<file path="src/rtl/capture_sequencer_if.sv">
// RAM write-port bundle for the capture sequencer: probe samples in, RAM writes out.
interface capture_sequencer_if #(
    parameter int ADDR_W = 16,
    parameter int CH     = 3
);
    logic              sample_en;
    logic [CH-1:0]     probe;
    logic              wr_en;
    logic [ADDR_W-1:0] wr_addr;
    logic [CH-1:0]     wr_data;

    // Sequencer side: consumes samples, drives the RAM write port.
    modport master (
        input  sample_en, probe,
        output wr_en, wr_addr, wr_data
    );

    // Probe / RAM side.
    modport slave (
        output sample_en, probe,
        input  wr_en, wr_addr, wr_data
    );
endinterface

</file>
<file path="src/rtl/capture_sequencer.sv">
// Triggered logic-analyser capture into a circular display RAM:
// pre-trigger fill, masked level/edge trigger wait, post-trigger fill, frozen hold.
// PRE_SAMPLES must lie in 1..DEPTH-1; HOLD_FRAMES must be at least 1.
module capture_sequencer #(
    parameter int ADDR_W      = 16,
    parameter int CH          = 3,
    parameter int PRE_SAMPLES = 1024,
    parameter int HOLD_FRAMES = 2
) (
    input  logic                clock,
    input  logic                reset,
    capture_sequencer_if.master bus,
    input  logic                arm,
    input  logic                abort,
    input  logic                auto_rearm,
    input  logic [CH-1:0]       trig_mask,
    input  logic [CH-1:0]       trig_value,
    input  logic                trig_rise,
    input  logic                frame_start,
    output logic                busy,
    output logic                triggered,
    output logic                done,
    output logic [ADDR_W-1:0]   base_addr,
    output logic [2:0]          state
);
    localparam int DEPTH  = 2 ** ADDR_W;
    localparam int POST_N = DEPTH - PRE_SAMPLES - 1;
    localparam logic [ADDR_W-1:0] PRE_LAST  = ADDR_W'(PRE_SAMPLES - 1);
    localparam logic [ADDR_W-1:0] POST_LAST = ADDR_W'((POST_N > 0) ? POST_N - 1 : 0);
    localparam logic [ADDR_W-1:0] PRE_OFS   = ADDR_W'(PRE_SAMPLES);
    localparam int FR_W = (HOLD_FRAMES > 1) ? $clog2(HOLD_FRAMES) : 1;
    localparam logic [FR_W-1:0] FR_LAST = FR_W'(HOLD_FRAMES - 1);

    typedef enum logic [2:0] {
        S_IDLE = 3'd0,
        S_PRE  = 3'd1,
        S_WAIT = 3'd2,
        S_POST = 3'd3,
        S_HOLD = 3'd4
    } state_t;

    state_t            state_q, state_nx;
    logic [ADDR_W-1:0] ptr_q, cnt_q, trig_addr_q;
    logic [FR_W-1:0]   frame_q;
    logic              prev_match_q;
    logic              match, hit;
    logic              smp, start, fire, to_hold, frame_inc;

    assign match = ((bus.probe ^ trig_value) & trig_mask) == '0;
    assign hit   = trig_rise ? (match && !prev_match_q) : match;
    assign state = state_q;

    // State register.
    always_ff @(posedge clock or posedge reset) begin
        if (reset) state_q <= S_IDLE;
        else       state_q <= state_nx;
    end

    // Next state and per-cycle actions; abort beats arm beats sample_en.
    always_comb begin
        state_nx  = state_q;
        smp       = 1'b0;
        start     = 1'b0;
        fire      = 1'b0;
        to_hold   = 1'b0;
        frame_inc = 1'b0;
        busy      = (state_q == S_PRE) || (state_q == S_WAIT) || (state_q == S_POST);
        if (abort) begin
            state_nx = S_IDLE;
        end else begin
            case (state_q)
                S_IDLE: if (arm) begin
                    state_nx = S_PRE;
                    start    = 1'b1;
                end
                S_PRE: if (bus.sample_en) begin
                    smp = 1'b1;
                    if (cnt_q == PRE_LAST) state_nx = S_WAIT;
                end
                S_WAIT: if (bus.sample_en) begin
                    smp = 1'b1;
                    if (hit) begin
                        fire = 1'b1;
                        // With no post-trigger room the trigger sample completes the capture.
                        if (POST_N == 0) begin
                            to_hold  = 1'b1;
                            state_nx = S_HOLD;
                        end else begin
                            state_nx = S_POST;
                        end
                    end
                end
                S_POST: if (bus.sample_en) begin
                    smp = 1'b1;
                    if (cnt_q == POST_LAST) begin
                        to_hold  = 1'b1;
                        state_nx = S_HOLD;
                    end
                end
                S_HOLD: begin
                    if (arm) begin
                        state_nx = S_PRE;
                        start    = 1'b1;
                    end else if (auto_rearm && frame_start) begin
                        if (frame_q == FR_LAST) begin
                            state_nx = S_PRE;
                            start    = 1'b1;
                        end else begin
                            frame_inc = 1'b1;
                        end
                    end
                end
                default: state_nx = S_IDLE;
            endcase
        end
    end

    // Write port, pointer, counters and capture status; later statements override earlier ones.
    always_ff @(posedge clock or posedge reset) begin
        if (reset) begin
            bus.wr_en    <= 1'b0;
            bus.wr_addr  <= '0;
            bus.wr_data  <= '0;
            ptr_q        <= '0;
            cnt_q        <= '0;
            trig_addr_q  <= '0;
            frame_q      <= '0;
            prev_match_q <= 1'b0;
            triggered    <= 1'b0;
            done         <= 1'b0;
            base_addr    <= '0;
        end else begin
            bus.wr_en <= smp;
            if (smp) begin
                bus.wr_addr  <= ptr_q;
                bus.wr_data  <= bus.probe;
                ptr_q        <= ptr_q + 1'b1;
                cnt_q        <= cnt_q + 1'b1;
                prev_match_q <= match;
            end
            if (fire) begin
                trig_addr_q <= ptr_q;
                triggered   <= 1'b1;
                cnt_q       <= '0;
            end
            if (to_hold) begin
                done      <= 1'b1;
                base_addr <= (fire ? ptr_q : trig_addr_q) - PRE_OFS;
                frame_q   <= '0;
            end
            if (frame_inc) frame_q <= frame_q + 1'b1;
            if (start) begin
                ptr_q        <= '0;
                cnt_q        <= '0;
                prev_match_q <= 1'b0;
                triggered    <= 1'b0;
                done         <= 1'b0;
            end
            if (abort) begin
                triggered <= 1'b0;
                done      <= 1'b0;
            end
        end
    end
endmodule

</file>
<file path="src/flat_wrapper.sv">
// flat-port wrapper written by rule: the top's interface ports become plain ports
module capture_sequencer_flat 
#(
    parameter int ADDR_W      = 16,
    parameter int CH          = 3,
    parameter int PRE_SAMPLES = 1024,
    parameter int HOLD_FRAMES = 2
)
  (clock, reset, arm, abort, auto_rearm, trig_mask, trig_value, trig_rise, frame_start, busy, triggered, done, base_addr, state, bus_sample_en, bus_probe, bus_wr_en, bus_wr_addr, bus_wr_data);
  capture_sequencer_if #(.ADDR_W(ADDR_W), .CH(CH)) bus_i ();
  input  logic clock;
  input  logic reset;
  input  logic arm;
  input  logic abort;
  input  logic auto_rearm;
  input  logic [CH-1:0] trig_mask;
  input  logic [CH-1:0] trig_value;
  input  logic trig_rise;
  input  logic frame_start;
  output logic busy;
  output logic triggered;
  output logic done;
  output logic [ADDR_W-1:0] base_addr;
  output logic [2:0] state;
  input wire logic [$bits(bus_i.sample_en)-1:0] bus_sample_en;
  input wire logic [$bits(bus_i.probe)-1:0] bus_probe;
  output wire logic [$bits(bus_i.wr_en)-1:0] bus_wr_en;
  output wire logic [$bits(bus_i.wr_addr)-1:0] bus_wr_addr;
  output wire logic [$bits(bus_i.wr_data)-1:0] bus_wr_data;
  assign bus_i.sample_en = bus_sample_en;
  assign bus_i.probe = bus_probe;
  assign bus_wr_en = bus_i.wr_en;
  assign bus_wr_addr = bus_i.wr_addr;
  assign bus_wr_data = bus_i.wr_data;
  capture_sequencer #(.ADDR_W(ADDR_W), .CH(CH), .PRE_SAMPLES(PRE_SAMPLES), .HOLD_FRAMES(HOLD_FRAMES)) u_core (.clock(clock), .reset(reset), .bus(bus_i), .arm(arm), .abort(abort), .auto_rearm(auto_rearm), .trig_mask(trig_mask), .trig_value(trig_value), .trig_rise(trig_rise), .frame_start(frame_start), .busy(busy), .triggered(triggered), .done(done), .base_addr(base_addr), .state(state));
endmodule
</file>
<file path="config.mk">
export PLATFORM = ihp-sg13g2
export DESIGN_NAME = capture_sequencer_flat
export DESIGN_NICKNAME = d
export VERILOG_FILES = /design/src/rtl/capture_sequencer_if.sv /design/src/rtl/capture_sequencer.sv /design/src/flat_wrapper.sv
export SDC_FILE = /design/constraint.sdc
export NUM_CORES = 1
export LEC_CHECK = 0
export BUFFER_PORTS_ARGS = -buffer_cell sg13g2_buf_2
export CAP_MARGIN = 20
export CORE_MARGIN = 20
export CORE_UTILIZATION = 30
export DETAILED_ROUTE_END_ITERATION = 12
export HOLD_SLACK_MARGIN = 0.06
export SYNTH_ARGS = -nofsm -noshare
export SYNTH_HDL_FRONTEND = slang
export SYNTH_SLANG_ARGS = --single-unit
export TNS_END_PERCENT = 1
</file>
<file path="constraint.sdc">
create_clock -name clock -period 1.7 [get_ports clock]
set_input_delay 0.085 -clock clock [delete_from_list [all_inputs] [get_ports clock]]
set_output_delay 0.085 -clock clock [all_outputs]
set_load 0.1 [all_outputs]
</file>
# ---- Word-level counts from Yosys, hierarchy flattened
# Index checks and enable logic that the tools add are counted.
dict set report classes {
  addsub 4
  n_eq_ne 15
  n_mux 51
  n_bitwise 2
  n_reduce_logical 14
}
# op n
set op_table {}
lappend op_table {{$mux W16} 6}
lappend op_table {{$mux W3} 11}
lappend op_table {{$add A16 B1 Y16 const B} 2}
lappend op_table {{$mux W1} 32}
lappend op_table {{$ne A3 B3 Y1 const B} 6}
lappend op_table {{$eq A16 B10 Y1 const B} 1}
lappend op_table {{$eq A16 B16 Y1 const B} 1}
lappend op_table {{$sub A16 B11 Y16 const B} 1}
lappend op_table {{$pmux W3 S5} 1}
lappend op_table {{$reduce_and A9 Y1} 1}
lappend op_table {{$reduce_bool A3 Y1} 3}
lappend op_table {{$ne A4 B3 Y1 const B} 2}
lappend op_table {{$eq A3 B2 Y1 const B} 2}
lappend op_table {{$logic_not A3 Y1} 2}
lappend op_table {{$reduce_bool A2 Y1} 2}
lappend op_table {{$and A3 B3 Y3} 1}
lappend op_table {{$eq A3 B1 Y1 const B} 1}
lappend op_table {{$eq A3 B3 Y1 const B} 1}
lappend op_table {{$ne A3 B2 Y1 const B} 1}
lappend op_table {{$reduce_or A3 Y1} 1}
lappend op_table {{$xor A3 B3 Y3} 1}
lappend op_table {{$logic_and A1 B1 Y1} 2}
lappend op_table {{$logic_or A1 B1 Y1} 2}
lappend op_table {{$pmux W1 S2} 1}
lappend op_table {{other kinds (2)} 2}
dict set report totals {
  regBits 91
  inputBits 17
  output_inout_bits 42
  word_cells 98
}

# ---- Depth between registers and ports, before layout
# Gate-level depths: netlist of run 1.
dict set report logic_depth {
  ltp_word 12
  ltp_mapped 10
  mapped_depth_nobuf 7
}

# ---- Worst setup path before layout of run 1
# No wires, ideal clock.
dict set report synth_timing {
  kind {register to register}
  start {register u_core.state_q[0] (netlist: u_core.state[0])}
  end {register u_core.ptr_q[15]}
  setup_time_ns 0.121
  arrival_ns 1.630
  t_required_ns 1.579
  path_slack_ns -0.051
  path_stages_with_launch 9
  n_path_buf 1
  period_less_slack_ns 1.751
  cell_sequence {dfrbpq_1 buf_8 o21ai_1 nor4_2 and4_2 and4_2 nand4_1 xor2_1 nor2_1}
}
dict set report synth_via {
  elab_chain_cells 5
  word_cells_on_any_way 12
  classes_between {eq/ne (4); mux (5); reduce/logical (3)}
}
# element line_no
set synth_rtl {}
lappend synth_rtl {{from (decl)} capture_sequencer.sv:42} ;# state_t state_q, state_nx;
lappend synth_rtl {{from (signal assigned)} capture_sequencer.sv:56} ;# else state_q <= state_nx;
lappend synth_rtl {{$eq A3 B2 Y1 / $eq A3 B1 Y1 (equally long branches)} capture_sequencer.sv:71} ;# case (state_q)
lappend synth_rtl {{$reduce_or A3 Y1 (no line)} n/a}
lappend synth_rtl {{$mux W1} n/a}
lappend synth_rtl {{$mux W1} capture_sequencer.sv:68} ;# if (abort) begin
lappend synth_rtl {{$reduce_bool A2 Y1 (no line)} n/a}
lappend synth_rtl {{to (signal assigned)} capture_sequencer.sv:137} ;# ptr_q <= ptr_q + 1'b1;
lappend synth_rtl {{to (decl)} capture_sequencer.sv:43} ;# logic [ADDR_W-1:0] ptr_q, cnt_q, trig_addr_q;
# Parallel ways exist; a longest one is shown, timed or not.
# A chain may end at the register's enable or synchronous reset.

# ---- Final worst setup path of run 1
dict set report layout_timing {
  start {input port abort}
  end {register u_core.ptr_q[15]}
}
dict set report layout_via {
  elab_chain_cells 2
  word_cells_on_any_way 4
  classes_between {mux (3); reduce/logical (1)}
}
# element line_no
set layout_rtl {}
lappend layout_rtl {{from (decl)} flat_wrapper.sv:14} ;# input logic abort;
lappend layout_rtl {{$mux W1} capture_sequencer.sv:68}
lappend layout_rtl {{$mux W16 / $reduce_bool A2 Y1 (equally long branches)} n/a}
# Parallel ways exist; a longest one is shown, timed or not.

==> metrics.md, run 1 <==
| Metric | Value |
|---|---|
| Initial core utilization | `0.312` |
| Clock transition at path regs | `around 0.030 ns` |
| Post-Place Worst Slack | `between 0.15 and 0.2 ns` |
| Least-Margin Pin Slew | `between 0.3 and 0.4 ns` |
| Post-route cell area | `0.00893 mm2` |
| Final Hold Violating Endpoints | `0` |
| Fraction of layout cells with a size suffix above 1 | `0.202` |
| Slew margin rel. | `0.845` |
| Nets | `about 470` |
| Max Cap Viol | `0` |
| Startpoint types | `input port` |
| Sink Count | `91` |
| Failing checks | `fanout limit` |
| Vias per cell | `slightly above 6` |
| Vias in the first global route | `3,048` |
| Die Height | `about 200 um` |
| Status | `finished with violations` |
| Vias | `2,760` |
| DR iter-0 viols | `slightly above 90` |
| Largest cells by area after synthesis | `dfrbpq_1 (60%), mux2_1 (11%), xor2_1 (4.3%)` |
| Crit. End Element | `flop` |
| Post-synth net total | `364` |
| Top cells by count, synth | `dfrbpq_1 (91), mux2_1 (44), nor2_1 (38)` |
| Synthesis warning total | `1` |
| Fin util | `0.378` |
| Gpl congestion | `approximately 0.55` |
| Syn-to-layout area delta | `20.8%` |
| First-pass GRT wire length | `a little over 20,000 um` |
| CORE AREA | `about 0.024 mm2` |
| Setup ws final | `0.106 ns` |
| CP arrival | `between 1.5 and 2 ns` |
| CTS tree | `done` |
| Setup violations, final | `0` |
| Period Utilization, post-route | `0.937` |
| Register area share after synthesis | `0.603` |
| CP Class | `in -> reg` |
| Die area | `approximately 0.039 mm2` |
| Post-DP HPWL | `between 9000 and 10,000 um` |
| Netlist cell types | `33` |
| Required @ worst endpoint | `between 1.5 and 2 ns` |
| Total power | `0.00531 W` |
| DRC | `0` |
| Clk buf depth | `2` |
| Final WL | `12,700 um` |
| #FFs+latches synth | `roughly 90` |
| Ant diodes | `0` |
| Unrepaired setup endpoints after global routing | `false` |
| HP Class | `in -> async` |
| Initial antenna violation count | `0` |
| Hold Slack | `~0.089 ns` |
| Row count | `40` |
| Root buf cell | `buf_8` |
| Leakage | `around 980 nW` |
| Syn Inst Count | `between 300 and 400` |
| GR Overflow Total | `0` |
| Total GRT Usage | `0.0456` |
| Crit-path max FO | `6` |
| Synth Flop Type | `dfrbpq_1` |
| Placement Cell Area | `approximately 0.008 mm2` |
| PwrDens | `between 500 and 600 mW/mm2` |
| Area leader, netlist | `dfrbpq_1` |
| Largest net degree at the start of global routing | `17` |
| Antenna-violating nets left | `0` |
| Average wire per cell in the routed design | `~28 um` |
| Final min period | `between 1.5 and 2 ns` |
| Maximum vdd drop | `a little under 20,000 uV` |
| Setup Skew | `around 0.0020 ns` |
| Synthesized area | `between 0.007 and 0.008 mm2` |
| Fmax | `between 600 and 700 MHz` |
| Synth top area share | `0.603` |
| Setup Fix Bufs, Post-CTS | `0` |
| Pre-Repair DR Iteration Count | `4` |
| Crit path launch | `abort` |
| FILL cells | `between 1,000 and 1,500` |
| Clock Latency Late Sink | `just under 0.3 ns` |
| Die W | `between 150 and 200 um` |
| CTS buffer count | `17` |
| Critical R2R Launch | `u_core.cnt_q[5]` |
| Htree depth | `4` |
| Max Slew Vio Count | `0` |
| Max-fanout violation count | `1` |
| Mapped Avg Cell Area | `around 21 um2` |
| Port Buffer Count | `58` |
| IO Count | `59` |
| Cell with the most instances after synthesis | `dfrbpq_1` |
| Reg2Reg Depth | `7` |
| # Taps | `0` |
[timing repair]
item                      in CTS  in global routing
hold endpoints to repair       9                  0
resized for setup              0                  0
hold buffers                   8                  0
[logic make-up after synthesis]
family / count (synthesis) / share of synthesized area
AOI/OAI and AO/OA: 26 / 0.0356
xor gates and xnor gates: 34 / 0.0668
buffers and inverters: 25 / 0.0299
DFF: 91 / 0.603
muxes: 44 / 0.108
and+or+nand+nor: 127 / 0.157
[flip-flops by register name, indices dropped and copies added (netlist names)]
register / flops
u_core.triggered: 1
u_core.bus.wr_en: 1
u_core.ptr_q: 16
u_core.cnt_q: 16
u_core.bus.wr_data: 3
u_core.frame_q: 1
u_core.done: 1
u_core.prev_match_q: 1
u_core.trig_addr_q: 16
u_core.state: 3
u_core.base_addr: 16
u_core.bus.wr_addr: 16
[path summary, 6_finish.rpt]
check                      slack, ns                    end
setup / recovery                0.11       u_core.ptr_q[15]
hold / removal                  0.09  u_core.trig_addr_q[7]
setup reg to reg                0.14       u_core.cnt_q[13]
hold reg to reg                 0.28   u_core.base_addr[12]
max in group asynchronous       1.07    u_core.base_addr[9]
min in group clock              0.11    u_core.prev_match_q
[routing by layer]
metal | vias up | part of all wire | track usage | routed length (um)
Metal3 | 40 | 0.49 | 0.0823 | 6250
Metal4 | 0 | 0.018 | 0 | 233
Metal5 | - | 0 | 0 | 0
Metal1 | 1485 | - | - | -
Metal2 | 1235 | 0.49 | 0.102 | 6200
[cell usage in the layout, fill, tap and decap left out, drive strengths merged, types with 8 or more instances in the layout]
cell type,n
buf,110
dfrbpq,91
mux2,44
nor2,38
nand2,23
xor2,22
inv,15
o21ai,12
xnor2,12
nand4,11
nand3,11
dlygate4sd3,8
[stage by stage]
| step | instances | TNS (ns) |
|---|---|---|
| 5_1_grt | 455 | 0 |
| 3_5_place_dp | 425 | 0 |
| 6_report | 455 | 0 |
| 3_3_place_gp | 425 | 0 |
| 4_1_cts | 455 | 0 |
| 2_1_floorplan | 347 | -0.0581 |
[final cells by class]
cell class	count	area (um2)	area share
Timing Repair Buffer	101	929	0.104
Clock buffer	17	749	0.0839
Sequential cell	91	4460	0.499
Multi-Input combinational cell	231	2710	0.304
Inverter	10	56.2	0.00630
Clock inverter	5	27.2	0.00305
[power breakdown]
group | internal, W | switching (W)
Clock | 0.00141 | 0.000637
Combinational | 0.0000786 | 0.000194
Sequential | 0.00296 | 0.0000215
[critical path, cell delays in order]
cell and delay, ns:
dlygate4sd3_1 0.36, buf_2 0.11, or2_2 0.18, nor4_2 0.21, and4_2 0.27, and4_2 0.23, nand4_1 0.14, xor2_1 0.13
nor2_1 0.06
Note: power is estimated with default switching activity, not from simulation.
==> run 2, diff against run 1 <==
Clock period 1.7 ns to 1.5 ns, I/O delays scaled along.
==> run 2 against run 1 <==
Effect of this change: non-clock buffer count rose by 21; sequential cell count did not move; critical path depth fell by 1; sequential power rose by 13%; wire length rose by 5.9%; clock skew rose by 0.0017 ns; sequential share of layout area fell by 1.2 points; die area did not move; worst setup slack got worse by 0.048 ns; via count rose by 2.9%; the flow still finishes with violations (fanout limit); first-iteration DRC count fell by 26%.
==> metrics.md, run 2 (synthesis gave the netlist of run 1 again) <==
| Metric | Value |
|---|---|
| Status | `finished with violations (unchanged)` |
| Failing checks | `fanout limit (unchanged)` |
| Fmax | `around 690 MHz` |
| Period Utilization, post-route | `0.961` |
| Setup Skew | `0.00371 ns (was 0.00198 ns)` |
| # Taps | `0 (unchanged)` |
| Vias in the first global route | `3,132 (was 3,048)` |
| Ant diodes | `0 (unchanged)` |
| Total power | `0.00605 W (was 0.00531 W)` |
| HP Class | `in -> reg (was in -> async)` |
| Pre-Repair DR Iteration Count | `4 (unchanged)` |
| Row count | `40 (unchanged)` |
| Die Height | `197 um (unchanged)` |
| Max Cap Viol | `0 (unchanged)` |
| Top Metal Used | `Metal4 (unchanged)` |
| Post-DP HPWL | `10,100 um (was 9630 um)` |
| Crit-path max cell delay | `0.22 ns (was 0.36 ns)` |
| Net Sw Frac | `0.165 (was 0.161)` |
| Antenna-violating nets left | `0 (unchanged)` |
| FILL cells | `1,403 (was 1,447)` |
| Clock Latency Late Sink | `0.29 ns (about the same)` |
| Maximum vdd drop | `4130 uV (was 19,400 uV)` |
| Most common cell after layout, fill and taps aside | `dfrbpq_1 (unchanged)` |
| Crit. End Element | `flop (unchanged)` |
| Leakage | `975 nW (was 981 nW)` |
| Family with the most delay on the worst path | `simple AND/OR/NAND/NOR gates (unchanged)` |
| CP Class | `reg -> reg (was in -> reg)` |
| Critical-path cell list | `and3_1 > nand2b_1 > nor4_2 > nand2_1 > or3_2 > buf_4 > buf_1 > o21ai_1 (was dlygate4sd3_1 > buf_2 > or2_2 > nor4_2 > and4_2 > and4_2 > nand4_1 > xor2_1 > nor2_1)` |
| Setup TNS | `0 ns (unchanged)` |
| PwrDens | `661 mW/mm2 (was 594 mW/mm2)` |
| Worst path depth | `8 (was 9)` |
| Average wire per cell in the routed design | `28.2 um (was 27.9 um)` |
| Internal power | `0.00505 W (was 0.00445 W)` |
| Hold Path Depth | `5` |
| Max-fanout violation count | `1 (unchanged)` |
| Gate power share | `0.053 (was 0.051)` |
| Syn-to-layout area delta | `23.9% (was 20.8%)` |
| Gpl congestion | `0.548 (was 0.546)` |
| Final min period | `1.44 ns` |
| Least-Margin Pin Slew | `0.246 ns (was 0.389 ns)` |
| First-pass GRT wire length | `20,800 um (was 20,100 um)` |
| Total GRT Usage | `0.0470 (was 0.0456)` |
| Die W | `197 um (unchanged)` |
| Port Buffer Count | `58 (unchanged)` |
| Multi-input gate area | `0.00274 mm2 (was 0.00271 mm2)` |
| Clock transition at path regs | `0.03 ns (about the same)` |
| Setup violations, final | `0 (unchanged)` |
| Seq pwr share | `0.559 (was 0.562)` |
| DR iter-0 viols | `67 (was 91)` |
| Clock power share | `0.389 (was 0.387)` |
| Root buf cell | `buf_8 (unchanged)` |
| Reg2Reg Depth | `8 (was 7)` |
| Placement Cell Area | `0.00813 mm2 (was 0.00803 mm2)` |
| Slew margin rel. | `0.902 (was 0.845)` |
| Post-route cell area | `0.00916 mm2 (was 0.00893 mm2)` |
| Nets | `490 (was 469)` |
| Max Slew Vio Count | `0 (unchanged)` |
| Final Hold Violating Endpoints | `0 (unchanged)` |
| Initial antenna violation count | `0 (unchanged)` |
| Vias per cell | `5.96 (was 6.07)` |
| GR Overflow Total | `0 (unchanged)` |
| Routed wl Metal4 | `42 um (was 233 um)` |
| Startpoint types | `flop (was input port)` |
| Required @ worst endpoint | `1.66 ns (was 1.87 ns)` |
| Fraction of layout cells with a size suffix above 1 | `0.210 (was 0.202)` |
| CTS buffer count | `17 (unchanged)` |
| Initial core utilization | `0.312 (unchanged)` |
| Htree depth | `4 (unchanged)` |
| Slowest CP cell | `dfrbpq_1 (was dlygate4sd3_1)` |
| Register Area | `0.00446 mm2 (unchanged)` |
| Wl on Metal2 | `6910 um (was 6200 um)` |
| Vias | `2,839 (was 2,760)` |
| Crit-path max FO | `8 (was 6)` |
| IO Count | `59 (unchanged)` |
| Switching power | `0.000997 W (was 0.000852 W)` |
| Metal3 routed wirelength | `6480 um (was 6250 um)` |
| Buffers and inverters on the worst path | `2 (unchanged)` |
| Clk buf depth | `2 (unchanged)` |
| Final WL | `13,400 um (was 12,700 um)` |
| Die area | `0.0388 mm2 (unchanged)` |
| Most frequent cells in the layout | `dfrbpq_1 (91), buf_2 (63), mux2_1 (44), buf_1 (44), nor2_1 (37) (was dfrbpq_1 (91), buf_2 (64), mux2_1 (44))` |
| CTS tree | `done (unchanged)` |
| DRC | `0 (unchanged)` |
| CORE AREA | `0.0237 mm2 (unchanged)` |
| Largest net degree at the start of global routing | `17 (unchanged)` |
| Unrepaired setup endpoints after global routing | `true (was false)` |
| CP arrival | `1.60 ns (was 1.76 ns)` |
| Sink Count | `91 (unchanged)` |
run 2: cell types whose count changed in the layout (fill, tap and decap cells not counted), moves of 2 or more:
| cell | change |
|---|---|
| dlygate4sd3_1 | +2 |
| nor3_2 | +3 |
| buf_4 | +4 |
| nor3_1 | -3 |
| buf_1 | +16 |
run 2: cell type report:
class	instances	share of cell area
clock buffers	17	0.0818
repair buffers	122	0.123
inverters	10	0.00614
flip-flops and latches	91	0.487
clock inverters	5	0.00297
multi-input cells	231	0.299
run 2: routing by layer:
metal   GRT usage  vias to the layer above
Metal1          -                     1521
Metal2      0.106                     1305
Metal3     0.0839                       13
Metal4          0                        0
Metal5          0                        -
run 2: worst register-to-register path, delay by kind of cell (launching register included):
kind,cells,stage delay (ns)
compound gates,1,0.10
buf+inv,2,0.20
flops,1,0.22
simple gates,5,0.77
run 2: path summary, 6_finish.rpt:
path,startpoint,end,slack [ns]
setup / recovery,u_core.cnt_q[11],u_core.base_addr[10],0.06
hold / removal,trig_value[1],u_core.prev_match_q,0.14
setup reg to reg,u_core.cnt_q[11],u_core.base_addr[10],0.06
hold reg to reg,u_core.base_addr[15],u_core.base_addr[15],0.29
max in group asynchronous,reset,u_core.trig_addr_q[0],0.58
min in group asynchronous,reset,u_core.bus.wr_addr[7],0.43
run 2: stage by stage:
stage               utilization  hold slack (ns)  worst slack (ns)  instances
finish                    0.387            0.144            0.0585        476
global route              0.387            0.131          -0.00899        476
CTS                       0.383           0.0636            0.0232        468
detailed placement        0.343            0.247           0.00211        436
global placement          0.343            0.243            0.0658        436
floorplan                     -            0.128            -0.251        347
run 2: repair_timing:
item | 4_1_cts | 5_1_grt
hold endpoints to repair | 10 | 0
hold buffers | 10 | 0
resized for setup | 0 | 8
setup endpoints to repair | 1 | 17
setup buffers | 0 | 8
pin swaps | 1 | 7
run 2: power groups by stage:
stage | clock network, W | registers, W | logic (W)
CTS | 0.00239 | 0.00338 | 0.000323
detailed placement | 0 | 0.00341 | 0.000308
global route | 0.00247 | 0.00338 | 0.000339
floorplan | 0 | 0.00352 | 0.000106
global placement | 0 | 0.00341 | 0.000303
finish | 0.00235 | 0.00338 | 0.000320
==> run 3, diff against run 2 <==
Settings changed: CTS_BUF_LIST set to sg13g2_buf_4 sg13g2_buf_8 sg13g2_buf_16, PLACE_DENSITY_LB_ADDON set to 0.25.
Clock period 1.5 ns to 1.78 ns, I/O delays scaled along.
==> run 3 against run 2 <==
Effect of this change: the flow still finishes with violations (fanout limit); via count down 4.1%; critical path depth is 1 higher; critical path type is now in -> reg; largest power group unchanged; critical endpoint is now u_core.ptr_q[15]; non-clock buffer count shrank 22; highest routed layer unchanged; largest cell class unchanged; cell count fell by 4.6%.
==> metrics.md, run 3 (synthesis gave the netlist of run 1 again) <==
| Metric | Value |
|---|---|
| Status | `finished with violations (unchanged)` |
| Failing checks | `fanout limit (unchanged)` |
| Seq pwr share | `0.562 (was 0.559)` |
| Switching power | `0.000818 W (was 0.000997 W)` |
| Die Height | `197 um (unchanged)` |
| Register Area | `0.00446 mm2 (unchanged)` |
| CORE AREA | `0.0237 mm2 (unchanged)` |
| Sink Count | `91 (unchanged)` |
| Setup Fix Bufs, Post-CTS | `0 (unchanged)` |
| Unrepaired setup endpoints after global routing | `false (was true)` |
| Crit-path max FO | `6 (was 8)` |
| Total GRT Usage | `0.0461 (was 0.0470)` |
| Multi-input gate area | `0.00271 mm2 (was 0.00274 mm2)` |
| Root buf cell | `buf_8 (unchanged)` |
| Fraction of layout cells with a size suffix above 1 | `0.196 (was 0.210)` |
| GR Overflow Total | `0 (unchanged)` |
| Setup violations, final | `0 (unchanged)` |
| Least-Margin Pin Slew | `0.273 ns (was 0.246 ns)` |
| Antenna-violating nets left | `0 (unchanged)` |
| Die area | `0.0388 mm2 (unchanged)` |
| Startpoint types | `input port (was flop)` |
| Period Utilization, post-route | `0.903` |
| First-pass GRT wire length | `20,100 um (was 20,800 um)` |
| Clock power share | `0.387 (was 0.389)` |
| Pre-Repair DR Iteration Count | `4 (unchanged)` |
| Final min period | `between 1.5 and 2 ns` |
| Nets | `468 (was 490)` |
| Hold buffer count at cts | `7 (was 10)` |
| IO Count | `59 (unchanged)` |
| Maximum vdd drop | `6740 uV (was 4130 uV)` |
| Max-fanout violation count | `1 (unchanged)` |
| Port Buffer Count | `58 (unchanged)` |
| Net Sw Frac | `0.161 (was 0.165)` |
| Die W | `197 um (unchanged)` |
| FILL cells | `1,473 (was 1,403)` |
| CP Class | `in -> reg (was reg -> reg)` |
| Largest net degree at the start of global routing | `17 (unchanged)` |
| Gpl congestion | `0.528 (was 0.548)` |
| CTS buffer count | `17 (unchanged)` |
| # Taps | `0 (unchanged)` |
| DR iter-0 viols | `106 (was 67)` |
| DRC | `0 (unchanged)` |
| Post-DP HPWL | `9890 um (was 10,100 um)` |
| Ant diodes | `0 (unchanged)` |
| Vias | `2,723 (was 2,839)` |
| Clk buf depth | `2 (unchanged)` |
| PostCTS Resize Cnt | `0 (unchanged)` |
| CTS tree | `done (unchanged)` |
| Leakage | `976 nW (was 975 nW)` |
| Dpl cells | `425 (was 436)` |
| Max Slew Vio Count | `0 (unchanged)` |
| Syn-to-layout area delta | `20.5% (was 23.9%)` |
| Gate power share | `0.051 (was 0.053)` |
| Clock transition at path regs | `0.03 ns (about the same)` |
| CP arrival | `1.78 ns (was 1.60 ns)` |
| Setup TNS | `0 ns (unchanged)` |
| Htree depth | `4 (unchanged)` |
| Required @ worst endpoint | `1.95 ns (was 1.66 ns)` |
| Final WL | `13,000 um (was 13,400 um)` |
| Crit. End Element | `flop (unchanged)` |
| Slew margin rel. | `0.891 (was 0.902)` |
| Initial antenna violation count | `0 (unchanged)` |
| Most frequent cells in the layout | `dfrbpq_1 (91), buf_2 (61), mux2_1 (44) (was dfrbpq_1 (91), buf_2 (63), mux2_1 (44), buf_1 (44), nor2_1 (37))` |
| PwrDens | `569 mW/mm2 (was 661 mW/mm2)` |
| Hold Slack | `0.104 ns (was 0.144 ns)` |
| Setup Skew | `0.00280 ns (was 0.00371 ns)` |
| Internal power | `0.00425 W (was 0.00505 W)` |
| Most common cell after layout, fill and taps aside | `dfrbpq_1 (unchanged)` |
| Clock Latency Late Sink | `0.29 ns (about the same)` |
| Initial core utilization | `0.312 (unchanged)` |
| Fmax | `about 620 MHz` |
| Row count | `40 (unchanged)` |
| Average wire per cell in the routed design | `28.6 um (was 28.2 um)` |
| Max Cap Viol | `0 (unchanged)` |
| Post-route insts no fill | `454 (was 476)` |
| Vias in the first global route | `3,032 (was 3,132)` |
| HP Class | `in -> reg (unchanged)` |
| Vias per cell | `6.00 (was 5.96)` |
| Final Hold Violating Endpoints | `0 (unchanged)` |
run 3: cell types whose count changed in the layout (fill, tap and decap cells not counted):
cell	previous run	this run
buf_1	44	31
buf_2	63	61
buf_4	5	1
dlygate4sd3_1	10	7
nor2_1	37	38
nor2_2	1	0
nor2b_1	5	6
nor2b_2	1	0
nor3_1	4	7
nor3_2	3	0
run 3: area by class of cell:
class,instances,area share
clock inverter,5,0.00305
multi-input combinational,231,0.304
clock buffer,17,0.0841
timing repair buffer,100,0.102
sequential,91,0.500
inverter,10,0.00631
run 3: worst max-delay path, stage by stage:
cell	delay [ns]
dlygate4sd3_1	0.36
buf_2	0.10
or2_2	0.17
nor4_2	0.22
and4_2	0.27
and4_2	0.24
nand4_1	0.15
xor2_1	0.13
nor2_1	0.05
run 3: worst paths after layout:
kind                       depth (start not counted)  slack [ns]                  from                   end
max                                                9        0.17                 abort      u_core.ptr_q[15]
min                                                4        0.10          trig_mask[1]   u_core.prev_match_q
max reg2reg                                        7        0.24       u_core.state[1]      u_core.ptr_q[15]
min in group asynchronous                          3        0.43                 reset   u_core.base_addr[3]
max in group asynchronous                          5        0.83                 reset       u_core.cnt_q[7]
min reg2reg                                        2        0.28  u_core.base_addr[10]  u_core.base_addr[10]
run 3: power by group through the flow:
stage | combinational [W] | clock [W] | sequential (W)
global placement | 0.000254 | 0 | 0.00287
finish | 0.000261 | 0.00196 | 0.00285
floorplan | 0.0000891 | 0 | 0.00297
detailed placement | 0.000256 | 0 | 0.00287
global route | 0.000279 | 0.00207 | 0.00285
CTS | 0.000264 | 0.00200 | 0.00285
run 3: metrics by stage:
stage                     utilization  power, W  worst slack (ns)  cell area [um2]
after floorplan                     -   0.00306            0.0290             7390
after global placement          0.339   0.00313             0.269             8020
after detailed placement        0.339   0.00313             0.242             8020
after CTS                       0.377   0.00511             0.170             8910
after global routing            0.377   0.00520            0.0888             8910
final                           0.377   0.00507             0.172             8910
run 3: metal layers:
metal   track usage  routed length (um)  vias to the layer above
Metal5            0                   0                        -
Metal4            0                  13                        0
Metal3       0.0887                6760                        4
Metal2       0.0959                6190                     1244
Metal1            -                   -                     1475
